`src/rtl/uart_tx_buffer.sv`:
```
// uart_tx_buffer: 4-byte switch-loaded buffer, sent oldest-first over an 8N1 UART line.
module uart_tx_buffer #(
    parameter int CLKS_PER_BIT = 868,
    parameter int NUM_BYTES    = 4
) (
    input  logic                      clk,
    input  logic                      reset,
    input  logic [7:0]                sw,
    input  logic                      load_btn,
    input  logic                      send_btn,
    output logic [NUM_BYTES-1:0][7:0] txbuf,
    output logic                      tx,
    output logic                      busy
);
    localparam int CW = $clog2(CLKS_PER_BIT);
    localparam int BW = $clog2(NUM_BYTES);

    typedef enum logic [1:0] {IDLE, START, DATA, STOP} state_t;

    state_t                    state, state_n;
    logic [CW-1:0]             baud, baud_n;
    logic [2:0]                bit_idx, bit_n;
    logic [BW-1:0]             byte_idx, byte_n, sel;
    logic [NUM_BYTES-1:0][7:0] shadow, shadow_n, txbuf_n;
    logic                      tx_n, bit_end;
    logic [1:0]                load_sync, send_sync;
    logic                      load_prev, send_prev, load_edge, send_edge;

    assign load_edge = load_sync[1] & ~load_prev;
    assign send_edge = send_sync[1] & ~send_prev;
    assign busy      = state != IDLE;

    always_ff @(posedge clk) begin
        if (reset) begin
            state     <= IDLE;
            baud      <= '0;
            bit_idx   <= '0;
            byte_idx  <= '0;
            shadow    <= '0;
            txbuf     <= '0;
            tx        <= 1'b1;
            load_sync <= '0;
            send_sync <= '0;
            load_prev <= 1'b0;
            send_prev <= 1'b0;
        end else begin
            state     <= state_n;
            baud      <= baud_n;
            bit_idx   <= bit_n;
            byte_idx  <= byte_n;
            shadow    <= shadow_n;
            txbuf     <= txbuf_n;
            tx        <= tx_n;
            load_sync <= {load_sync[0], load_btn};
            send_sync <= {send_sync[0], send_btn};
            load_prev <= load_sync[1];
            send_prev <= send_sync[1];
        end
    end

    always_comb begin
        state_n  = state;
        bit_n    = bit_idx;
        byte_n   = byte_idx;
        shadow_n = shadow;
        txbuf_n  = txbuf;
        bit_end  = baud == CW'(CLKS_PER_BIT - 1);
        baud_n   = (state == IDLE || bit_end) ? '0 : baud + 1'b1;
        case (state)
            IDLE: begin
                // send has priority; a coincident load is dropped
                if (send_edge) begin
                    state_n  = START;
                    shadow_n = txbuf;
                    byte_n   = '0;
                end else if (load_edge) begin
                    txbuf_n = {txbuf[NUM_BYTES-2:0], sw};
                end
            end
            START: begin
                if (bit_end) begin
                    state_n = DATA;
                    bit_n   = '0;
                end
            end
            DATA: begin
                if (bit_end) begin
                    bit_n   = bit_idx + 1'b1;
                    state_n = (bit_idx == 3'd7) ? STOP : DATA;
                end
            end
            STOP: begin
                if (bit_end) begin
                    state_n = (byte_idx < BW'(NUM_BYTES - 1)) ? START : IDLE;
                    byte_n  = (byte_idx < BW'(NUM_BYTES - 1)) ? byte_idx + 1'b1 : byte_idx;
                end
            end
            default: state_n = IDLE;
        endcase
        // oldest byte (highest index) goes out first
        sel  = BW'(NUM_BYTES - 1) - byte_n;
        tx_n = (state_n == START) ? 1'b0 :
               (state_n == DATA)  ? shadow_n[sel][bit_n] : 1'b1;
    end
endmodule
```
`config.mk`:
```
export PLATFORM = ihp-sg13g2
export DESIGN_NAME = uart_tx_buffer
export DESIGN_NICKNAME = d
export VERILOG_FILES = /design/src/rtl/uart_tx_buffer.sv
export SDC_FILE = /design/constraint.sdc
export NUM_CORES = 1
export LEC_CHECK = 0
export BUFFER_PORTS_ARGS = -buffer_cell sg13g2_buf_2
export CORE_UTILIZATION = 35
export DETAILED_ROUTE_END_ITERATION = 16
export GPL_ROUTABILITY_DRIVEN = 0
export SLEW_MARGIN = 15
export SYNTH_ARGS = -nofsm -noshare
export SYNTH_HDL_FRONTEND = slang
export SYNTH_SLANG_ARGS = --single-unit
export TNS_END_PERCENT = 50
```
`constraint.sdc`:
```
create_clock -name clk -period 1.68 [get_ports clk]
set_clock_uncertainty 0.1 [all_clocks]
set_input_delay 0.336 -clock clk [delete_from_list [all_inputs] [get_ports clk]]
set_output_delay 0.336 -clock clk [all_outputs]
set_load 0.01 [all_outputs]
```
==> results of run 1 <==
==> per-layer routing <==
| metal | up-vias | track usage (%) |
|---|---|---|
| Metal4 | 0 | 0 |
| Metal3 | 69 | 9.12 |
| Metal1 | 2029 | - |
| Metal5 | - | 0 |
| Metal2 | 1687 | 15.1 |
==> registers in the layout, indices dropped and copies added, names as in the netlist, 2 cells and up <==
name	flops
baud	10
load_sync	2
txbuf	32
bit_idx	3
state	2
byte_idx	2
send_sync	2
shadow	32
==> layout make-up <==
cell class | instances | area, sq um | area share [%]
Tie cell | 88 | 639 | 6.18
Inverter | 6 | 32.7 | 0.316
Sequential cell | 88 | 4310 | 41.8
Multi-Input combinational cell | 357 | 3400 | 32.9
Clock inverter | 8 | 43.5 | 0.421
Clock buffer | 24 | 800 | 7.74
Timing Repair Buffer | 128 | 1100 | 10.6
==> stage by stage <==
step / power, uW / utilization (%)
after global placement: 3120 / 42.0
after floorplan: 3060 / -
final: 5270 / 46.3
after detailed placement: 3130 / 42.0
after global routing: 5430 / 46.3
after CTS: 5290 / 45.9
==> layout by cell type (no fill, tap or decap), types with 3 or more instances in the layout <==
| master | count |
|---|---|
| o21ai_1 | 14 |
| a22oi_1 | 3 |
| tiehi | 88 |
| buf_16 | 16 |
| buf_1 | 76 |
| xor2_1 | 5 |
| nor2_1 | 28 |
| mux2_1 | 14 |
| xnor2_1 | 5 |
| nand2_1 | 142 |
| nor3_1 | 6 |
| buf_8 | 5 |
| nor2_2 | 7 |
| and2_1 | 4 |
| nor2b_1 | 10 |
| nand3_1 | 11 |
| mux4_1 | 4 |
| nand4_1 | 4 |
| dfrbpq_1 | 86 |
| nand2b_1 | 3 |
| nor4_2 | 4 |
| inv_1 | 14 |
| a21oi_1 | 68 |
| nor4_1 | 6 |
| buf_2 | 54 |
==> power by group through the flow <==
stage	Combinational (uW)	Sequential [uW]	Clock, uW
floorplan	163	2900	0
global placement	223	2900	0
detailed placement	228	2900	0
CTS	230	2880	2180
global route	278	2880	2270
finish	252	2880	2140
==> repair_timing <==
| item | 4_1_cts | 5_1_grt |
|---|---|---|
| hold buffers | 0 | 0 |
| endpoints found under the setup margin | 1 | 1 |
| gates resized for setup | 6 | 8 |
| setup buffers | 1 | 6 |
| cloned | 0 | 0 |
| pin swaps | 6 | 8 |
==> kinds of logic (layout without fill, tap and decap cells) <==
family / count (synthesis) / in the layout / synth area share, %
xor gates and xnor gates: 10 / 10 / 1.81
DFF: 88 / 88 / 53.6
and+or+nand+nor: 239 / 239 / 24.3
AOI/OAI and AO/OA: 89 / 89 / 10.3
other: 1 / 88 / 0.0903
buffers and inverters: 43 / 166 / 4.56
muxes: 19 / 19 / 5.30
==> worst paths after layout <==
kind	from	to	slack, ns	depth (start not counted)
worst max-delay path	baud[8]	tx	-0.06	12
worst min register to register	send_sync[0]	send_sync[1]	0.16	1
worst max register to register	baud[8]	tx	-0.06	12
worst min-delay path	load_btn	load_sync[0]	0.1	2
==> flow_metrics.env, run 1 <==
export IMPL_drive_gt1_share_pct=13.7
export IMPL_htree_levels=4
export IMPL_drtIter0Drc=204
export IMPL_failed_checks="max-fanout violations, negative setup slack"
export IMPL_grt_ovfl_total=0
export IMPL_grt_max_degree=17
export IMPL_antenna_cells=0
export IMPL_die_area_sq_um=34800
export IMPL_crit_arrival_ns=1.81
export IMPL_finalMaxSlewViolations=0
export IMPL_crit_top_cell="buf_8"
export IMPL_track_usage_pct=5.91
export IMPL_power_density_nw_per_um2=510
export IMPL_fillerInstances=1327
export IMPL_min_path_type="input port to flip-flop"
export IMPL_grt_setup_unrepaired="yes"
export IMPL_outcome="complete, but fails checks"
export IMPL_period_share_pct=104
export IMPL_final_instance_count_excl_fill=699
export IMPL_cts_tree="built"
export IMPL_cts_reportedPaths_clkPinSlew_ns=0.03
export IMPL_antenna_found_initial=0
export IMPL_drv_fanout=1
export IMPL_cts_sinks=88
export IMPL_slew_headroom_pct=91.3
export IMPL_hold_slack_ns=0.0970
export IMPL_synth_flop_cell="dfrbpq_1"
export IMPL_root_buffer="buf_8"
export IMPL_vdd_drop_max_uv=7010
export IMPL_cpPeakStageDelay_ns=0.20
export IMPL_final_nets=698
export IMPL_vias_per_cell=5.41
export IMPL_wl_metal4_um=457
export IMPL_clkLatencyLatePin_ns=0.29
export IMPL_p_comb_share_pct=4.8
export IMPL_switchingPower_uw=809
export IMPL_hpwlAfterDp_um=11400
export IMPL_period_needed_ns=1.74
export IMPL_area_growth_pct=28.5
export IMPL_die_h_um=187
export IMPL_highest_layer="Metal4"
export IMPL_synth_top_area_share_pct=53.6
export IMPL_io_pins=46
export IMPL_fin_setup_tns_ns=-0.0623
export IMPL_core_sq_um=22300
export IMPL_syn_cell_area_sq_um=8040
export IMPL_final_area_sq_um=10300
export IMPL_place_ws_ns=-0.0312
export IMPL_hold_viol=0
export IMPL_cp_start_kind="flip-flop"
export IMPL_vias=3785
export IMPL_start_util_pct=36.1
export IMPL_grt_pass1_vias=3830
export IMPL_synth_area_top_cells="dfrbpq_1, nand2_1, a21oi_1"
export IMPL_place_inst=661
export IMPL_n_tap_cell=0
export IMPL_ant_nets=0
export IMPL_maxCapViolCount=0
export IMPL_dr_pass1_iters=4
export IMPL_leakagePower_uw=0.798
export IMPL_dpl_cell_area_sq_um=9360
export IMPL_cts_buffers=17
export IMPL_path_cells="nor2b_2, and4_1, mux2_2, nor2_2, buf_8, buf_8, buf_8, mux2_1, o21ai_1, nor4_2, nor4_2, a22oi_1"
export IMPL_cp_required_ns=1.74
export IMPL_critPathTopFamily="simple AND/OR/NAND/NOR gates"
export IMPL_p_sw_share_pct=15.3
export IMPL_pwr_share_seq_pct=54.6
export IMPL_crit_path_end_kind="flip-flop"
export IMPL_grt_first_pass_wirelength_um=23700
export IMPL_routed_wl_um=14800
export IMPL_max_clock_path_buffers=2
export IMPL_yosys_register_bits=88
export IMPL_synth_common_cells="nand2_1, dfrbpq_1, a21oi_1"
export IMPL_io_buffers=45
export IMPL_clockPowerShare_pct=40.6
export IMPL_syn_area_per_cell_sq_um=16.4
export IMPL_num_rows=39
export IMPL_dr_wl_metal3_um=6210
export IMPL_synth_most_common_cell="nand2_1"
export IMPL_setup_viol=1
export IMPL_fp_dieW_um=187
export IMPL_tightest_slew_ns=0.218
export IMPL_crit_slowest_cell="mux2_2"
export IMPL_metal2_length_um=8120
export IMPL_ys_types=37
export IMPL_worstPathMaxFanout=8
export IMPL_drc=0
export IMPL_wl_per_cell_um=21.1
export IMPL_path_class="flip-flop to flip-flop"
export IMPL_p_int_uw=4460
export IMPL_yosys_area_top_type="dfrbpq_1"
export IMPL_ys_seq_area_share_pct=53.6
export IMPL_postSynthCellCount=489
export IMPL_fin_ws_ns=-0.0623
export IMPL_fmax_mhz=574
export IMPL_ys_warnings_count=1
export IMPL_cp_buffers_inverters=3
(Power assumes the default switching activity.)
==> inputs of run 2 (changes only) <==
--- a/config.mk
+++ b/config.mk
@@ -9,6 +9,7 @@
 export CORE_UTILIZATION = 35
 export DETAILED_ROUTE_END_ITERATION = 16
 export GPL_ROUTABILITY_DRIVEN = 0
+export RECOVER_POWER = 50
 export SLEW_MARGIN = 15
 export SYNTH_ARGS = -nofsm -noshare
 export SYNTH_HDL_FRONTEND = slang
==> constraint.sdc (replaced) <==
create_clock -name clk -period 1.68 [get_ports clk]
set_clock_uncertainty 0.1 [all_clocks]
set_input_delay 0.336 -clock clk [delete_from_list [all_inputs] [get_ports clk]]
set_output_delay 0.336 -clock clk [all_outputs]
set_load 0.1 [all_outputs]
==> run 2 against run 1 <==
Compared with the run above: the flow still finishes with violations (max-fanout violations, negative setup slack); setup slack improved by 0.010 ns; total power rose by 0.63%; clock-buffer cell count unchanged; global-route usage unchanged; first-iteration DRC count down 14%; sequential cell count did not move; largest cell class unchanged; largest power group unchanged.
==> flow_metrics.env, run 2 (synthesized netlist as in run 1, its figures left out) <==
export IMPL_p_sw_share_pct=15.9
export IMPL_final_nets=698
export IMPL_reg_top3="shadow x32, txbuf x32, baud x10"
export IMPL_worstPathMaxFanout=8
export IMPL_io_pins=46
export IMPL_die_area_sq_um=34800
export IMPL_setup_viol=1
export IMPL_pwr_share_seq_pct=54.2
export IMPL_fillerInstances=1342
export IMPL_use_metal3_pct=9.12
export IMPL_final_instance_count_excl_fill=699
export IMPL_cts_tree="built"
export IMPL_holdBufCountCts=0
export IMPL_power_density_nw_per_um2=516
export IMPL_cts_sinks=88
export IMPL_fin_ws_ns=-0.0520
export IMPL_period_needed_ns=1.73
export IMPL_timing_rr_end="tx"
export IMPL_final_common_cell="nand2_1"
export IMPL_metal2_usage_pct=15.1
export IMPL_rrSetupSlack_ns=-0.05
export IMPL_hold_depth=2
export IMPL_wl_per_cell_um=21.2
export IMPL_drv_fanout=1
export IMPL_max_clock_path_buffers=2
export IMPL_failed_checks="max-fanout violations, negative setup slack"
export IMPL_dr_wl_metal3_um=6220
export IMPL_grt_pass1_vias=3830
export IMPL_dr_pass1_iters=4
export IMPL_track_usage_pct=5.91
export IMPL_period_share_pct=103
export IMPL_p_int_uw=4460
export IMPL_p_comb_share_pct=5.3
export IMPL_worstReg2RegStart="baud[8]"
export IMPL_grt_setup_unrepaired="yes"
export IMPL_ant_nets=0
export IMPL_clockPowerShare_pct=40.5
export IMPL_die_h_um=187
export IMPL_clkLatencyLatePin_ns=0.29
export IMPL_core_sq_um=22300
export IMPL_startpoint="baud[8]"
export IMPL_vdd_drop_max_uv=7010
export IMPL_cp_required_ns=1.75
export IMPL_top_usage_layer="Metal2"
export IMPL_antenna_found_initial=0
export IMPL_path_class="flip-flop to flip-flop"
export IMPL_num_rows=39
export IMPL_fmax_mhz=577
export IMPL_drtIter0Drc=175
export IMPL_cp_start_kind="flip-flop"
export IMPL_regArea_sq_um=4310
export IMPL_mostFrequentLayoutCells="nand2_1, buf_1, tiehi, dfrbpq_1, a21oi_1"
export IMPL_metal2_length_um=8330
export IMPL_antenna_cells=0
export IMPL_routed_wl_um=14800
export IMPL_outcome="complete, but fails checks"
export IMPL_grt_first_pass_wirelength_um=23700
export IMPL_finalMaxSlewViolations=0
export IMPL_multi_input_area_sq_um=3400
export IMPL_min_from="load_btn"
export IMPL_r2r_cells=12
export IMPL_min_to="load_sync[0]"
export IMPL_root_buffer="buf_8"
export IMPL_tightest_slew_ns=0.448
export IMPL_grt_ovfl_total=0
export IMPL_drive_gt1_share_pct=9.01
export IMPL_vias_per_cell=5.39
export IMPL_cts_buffers=17
export IMPL_maxCapViolCount=0
export IMPL_start_util_pct=36.1
export IMPL_crit_path_end_kind="flip-flop"
export IMPL_fp_dieW_um=187
export IMPL_hpwlAfterDp_um=11400
export IMPL_slew_headroom_pct=82.1
export IMPL_hold_viol=0
export IMPL_p_total_uw=5300
export IMPL_io_buffers=45
export IMPL_place_inst=661
export IMPL_vias=3768
export IMPL_min_path_type="input port to flip-flop"
export IMPL_n_tap_cell=0
export IMPL_grt_max_degree=17
export IMPL_area_growth_pct=27.7
export IMPL_cts_reportedPaths_clkPinSlew_ns=0.03
export IMPL_switchingPower_uw=843
export IMPL_wl_metal4_um=232
export IMPL_metal4_usage_pct=0
export IMPL_leakagePower_uw=0.797
export IMPL_drc=0
export IMPL_htree_levels=4
export IMPL_crit_arrival_ns=1.80
## run 2: cell types whose count changed in the layout (fill, tap and decap cells not counted)
cell,before,now
nor2_1,28,29
nor2_2,7,6
buf_1,76,108
buf_2,54,22
## run 2: through the flow
stage	setup WS [ns]	setup TNS (ns)	utilization [%]	area [sq um]	hold WS, ns
3_5_place_dp	-0.0312	-0.0312	42.0	9360	0.155
2_1_floorplan	-0.0390	-0.0390	-	8680	0.146
4_1_cts	0.00205	0	45.9	10200	0.0795
6_report	-0.0520	-0.0520	46.1	10300	0.0919
3_3_place_gp	0.00120	0	42.0	9360	0.155
5_1_grt	-0.149	-0.149	46.1	10300	0.0762
## run 2: worst max path at each step
stage,cells after the start,endpoint
floorplan,11,tx
global placement,11,tx
detailed placement,11,tx
CTS,11,tx
global route,11,tx
finish,12,tx
## run 2: power groups by stage
| stage | logic (uW) | registers [uW] | clock network (uW) |
|---|---|---|---|
| after floorplan | 167 | 2920 | 0 |
| after global placement | 253 | 2900 | 0 |
| after detailed placement | 258 | 2900 | 0 |
| after CTS | 260 | 2880 | 2180 |
| after global routing | 306 | 2880 | 2270 |
| final | 279 | 2880 | 2150 |
## run 2: critical path, stage by stage (launching register included)
cell and delay, ns:
dfrbpq_2 0.18, nor2b_2 0.11, and4_1 0.16, mux2_2 0.20, nor2_2 0.07, buf_8 0.10
buf_8 0.07, buf_8 0.07, mux2_1 0.16, o21ai_1 0.13, nor4_2 0.07, nor4_2 0.11
a22oi_1 0.07
## run 2: area by class of cell
type / instances / area share [%]
clock buffers: 24 / 7.79
clock inverters: 8 / 0.424
inverters: 6 / 0.318
multi-input cells: 357 / 33.1
flip-flops and latches: 88 / 42.0
tie cells: 88 / 6.22
repair buffers: 128 / 10.1
## run 2: routing by layer
metal   vias to the layer above  part of all wire (%)
Metal1                     2031                     -
Metal2                     1679                    56
Metal3                       55                    42
Metal4                        3                   1.6
Metal5                        -                 0.068
## run 2: repair_timing
| item | 4_1_cts | 5_1_grt |
|---|---|---|
| pin swaps | 6 | 8 |
| endpoints found under the hold margin | 0 | 0 |
| setup buffers | 1 | 6 |
| gates resized for setup | 6 | 8 |
| endpoints found under the setup margin | 1 | 1 |
==> inputs of run 3 (changes only) <==
--- a/config.mk
+++ b/config.mk
@@ -5,6 +5,7 @@
 export SDC_FILE = /design/constraint.sdc
 export NUM_CORES = 1
 export LEC_CHECK = 0
+export ABC_AREA = 1
 export BUFFER_PORTS_ARGS = -buffer_cell sg13g2_buf_2
 export CORE_UTILIZATION = 35
 export DETAILED_ROUTE_END_ITERATION = 16
==> run 3 against run 2 <==
Compared with the run above: the run ends with max-fanout violations unresolved; global-route usage is essentially flat; clock-buffer cell count shrank 7; die area shrank 5.2%; cell area shrank 3.1%; synthesized cell count shrank 1.0%; worst hold slack gained 0.0025 ns; core utilization grew 1.2 points; sequential share of layout area grew 1.4 points; clock power shrank 2%; largest power group unchanged; highest routed layer is now Metal4.
==> flow_metrics.env, run 3 <==
export IMPL_outcome="complete, but fails checks"
export IMPL_failed_checks="max-fanout violations"
export IMPL_io_buffers=45
export IMPL_setup_viol=0
export IMPL_vias=3536
export IMPL_synth_flop_cell="dfrbpq_1"
export IMPL_area_growth_pct=32.1
export IMPL_die_area_sq_um=33000
export IMPL_timing_rr_end="tx"
export IMPL_reg_top3="shadow x32, txbuf x32, baud x10"
export IMPL_crit_arrival_ns=1.71
export IMPL_synth_most_common_cell="nor2_1"
export IMPL_dr_wl_metal3_um=5500
export IMPL_yosys_area_top_type="dfrbpq_1"
export IMPL_metal2_length_um=8350
export IMPL_fin_setup_tns_ns=0
export IMPL_tightest_slew_ns=0.220
export IMPL_finalMaxSlewViolations=0
export IMPL_grt_max_degree=17
export IMPL_worstPathMaxFanout=8
export IMPL_drtIter0Drc=129
export IMPL_antenna_cells=0
export IMPL_postSynthCellCount=484
export IMPL_maxCapViolCount=0
export IMPL_path_class="flip-flop to flip-flop"
export IMPL_hold_viol=0
export IMPL_yosys_register_bits=88
export IMPL_leakagePower_uw=0.740
export IMPL_max_clock_path_buffers=2
export IMPL_startpoint="baud[9]"
export IMPL_mostFrequentLayoutCells="tiehi, nor2_1, dfrbpq_1, a21oi_1, inv_1"
export IMPL_cts_tree="built"
export IMPL_dr_pass1_iters=4
export IMPL_cts_sinks=88
export IMPL_final_nets=694
export IMPL_ys_warnings_count=1
export IMPL_grt_first_pass_wirelength_um=22800
export IMPL_fp_dieW_um=182
export IMPL_vdd_drop_max_uv=6160
export IMPL_routed_wl_um=14100
export IMPL_rrSetupSlack_ns=0.05
export IMPL_vias_per_cell=5.14
export IMPL_crit_path_end_kind="flip-flop"
export IMPL_period_needed_ns=1.63
export IMPL_slew_headroom_pct=91.2
export IMPL_drive_gt1_share_pct=18.3
export IMPL_syn_cell_area_sq_um=7530
export IMPL_holdBufCountCts=0
export IMPL_drc=0
export IMPL_cts_buffers=17
export IMPL_synth_common_cells="nor2_1, dfrbpq_1, a21oi_1"
export IMPL_cp_required_ns=1.76
export IMPL_drv_fanout=1
export IMPL_fmax_mhz=612
export IMPL_die_h_um=182
export IMPL_root_buffer="buf_8"
export IMPL_grt_pass1_vias=3685
export IMPL_ant_nets=0
export IMPL_syn_area_per_cell_sq_um=15.6
export IMPL_synth_top_area_share_pct=57.2
export IMPL_htree_levels=4
export IMPL_n_tap_cell=0
export IMPL_io_pins=46
export IMPL_ys_seq_area_share_pct=57.2
export IMPL_r2r_cells=15
export IMPL_crit_end="tx"
export IMPL_final_instance_count_excl_fill=688
export IMPL_grt_ovfl_total=0
export IMPL_min_path_type="input port to flip-flop"
export IMPL_final_common_cell="tiehi"
export IMPL_track_usage_pct=5.91
export IMPL_period_share_pct=97.2
export IMPL_synth_area_top_cells="dfrbpq_1, nor2_1, a21oi_1"
export IMPL_power_density_nw_per_um2=538
export IMPL_cp_start_kind="flip-flop"
export IMPL_place_ws_ns=0.00896
export IMPL_wl_metal4_um=239
export IMPL_place_inst=648
export IMPL_cts_reportedPaths_clkPinSlew_ns=0.03
export IMPL_core_sq_um=21000
export IMPL_antenna_found_initial=0
export IMPL_ys_types=26
export IMPL_worstReg2RegStart="baud[9]"
export IMPL_start_util_pct=35.8
export IMPL_p_total_uw=5350
export IMPL_fin_ws_ns=0.0470
export IMPL_hpwlAfterDp_um=11100
export IMPL_wl_per_cell_um=20.5
export IMPL_num_rows=38
export IMPL_clkLatencyLatePin_ns=0.29
export IMPL_hold_slack_ns=0.0944
export IMPL_grt_setup_unrepaired="yes"
run 3: changes by cell type in the layout (fill, tap and decap cells not counted), moves of 6 or more:
cell,previous run,this run
nand2_2,1,14
mux2_1,14,0
nor4_1,6,0
inv_1,14,60
nand3_1,11,48
nor2_1,29,87
buf_1,108,46
nand2_1,142,28
buf_2,22,57
o21ai_1,14,33
run 3: how the worst min path moves through the flow:
stage | startpoint | to | slack (ns) | cells past startpoint
floorplan | load_sync[0] | load_sync[1] | 0.15 | 1
global placement | send_sync[0] | send_sync[1] | 0.15 | 1
detailed placement | send_sync[0] | send_sync[1] | 0.15 | 1
CTS | load_btn | load_sync[0] | 0.08 | 2
global route | load_btn | load_sync[0] | 0.07 | 2
finish | load_btn | load_sync[0] | 0.09 | 2
run 3: report_power, final:
part	switching, uW	internal, uW	total (uW)
Clock	662	1440	2100
Combinational	253	76.6	329
Sequential	20.4	2900	2920
Total	935	4410	5350
run 3: cell families (layout without fill, tap and decap cells):
group                     after synthesis  after routing  synth area share [%]
AOI/OAI and AO/OA                     108            108                  13.2
xor gates and xnor gates                1              1                 0.193
other                                   1             88                0.0964
buffers and inverters                  83            200                  7.37
DFF                                    88             88                  57.2
and+or+nand+nor                       203            203                  21.9
run 3: layout make-up:
type,instances,area [sq um]
clock buffer,17,749
fill,1279,11100
clock inverter,8,43.5
multi-input combinational,312,2730
sequential,88,4320
tie,88,639
inverter,57,319
timing repair buffer,118,1150
run 3: metrics by stage:
stage               utilization, %  cell area (sq um)
CTS                           46.1               9690
global placement              42.2               8870
finish                        47.3               9950
global route                  47.3               9950
floorplan                        -               8160
detailed placement            42.3               8890
run 3: critical path: stages (launching register included):
cell and delay (ns):
dfrbpq_1 0.21, nand2_1 0.08, nor3_2 0.11, nand2_2 0.10, buf_2 0.10, nor3_2 0.13
nand2b_2 0.14, buf_8 0.09, nand3_1 0.08, nand3_1 0.06, nand3_1 0.08, nand2_1 0.05
nand2_1 0.06, nand2_1 0.06, nor2b_2 0.04, nor2b_2 0.04
run 3: what timing repair did:
action	4_1_cts	5_1_grt
resized for setup	1	33
pin swaps	0	23
setup buffers	1	14
endpoints found under the setup margin	1	9
run 3: per-layer routing:
layer,up-vias,share of wire (%),global-route usage [%]
Metal2,1524,59,16.2
Metal4,0,1.7,0.0679
Metal3,49,39,8.30
Metal5,-,0,0
Metal1,1963,-,-
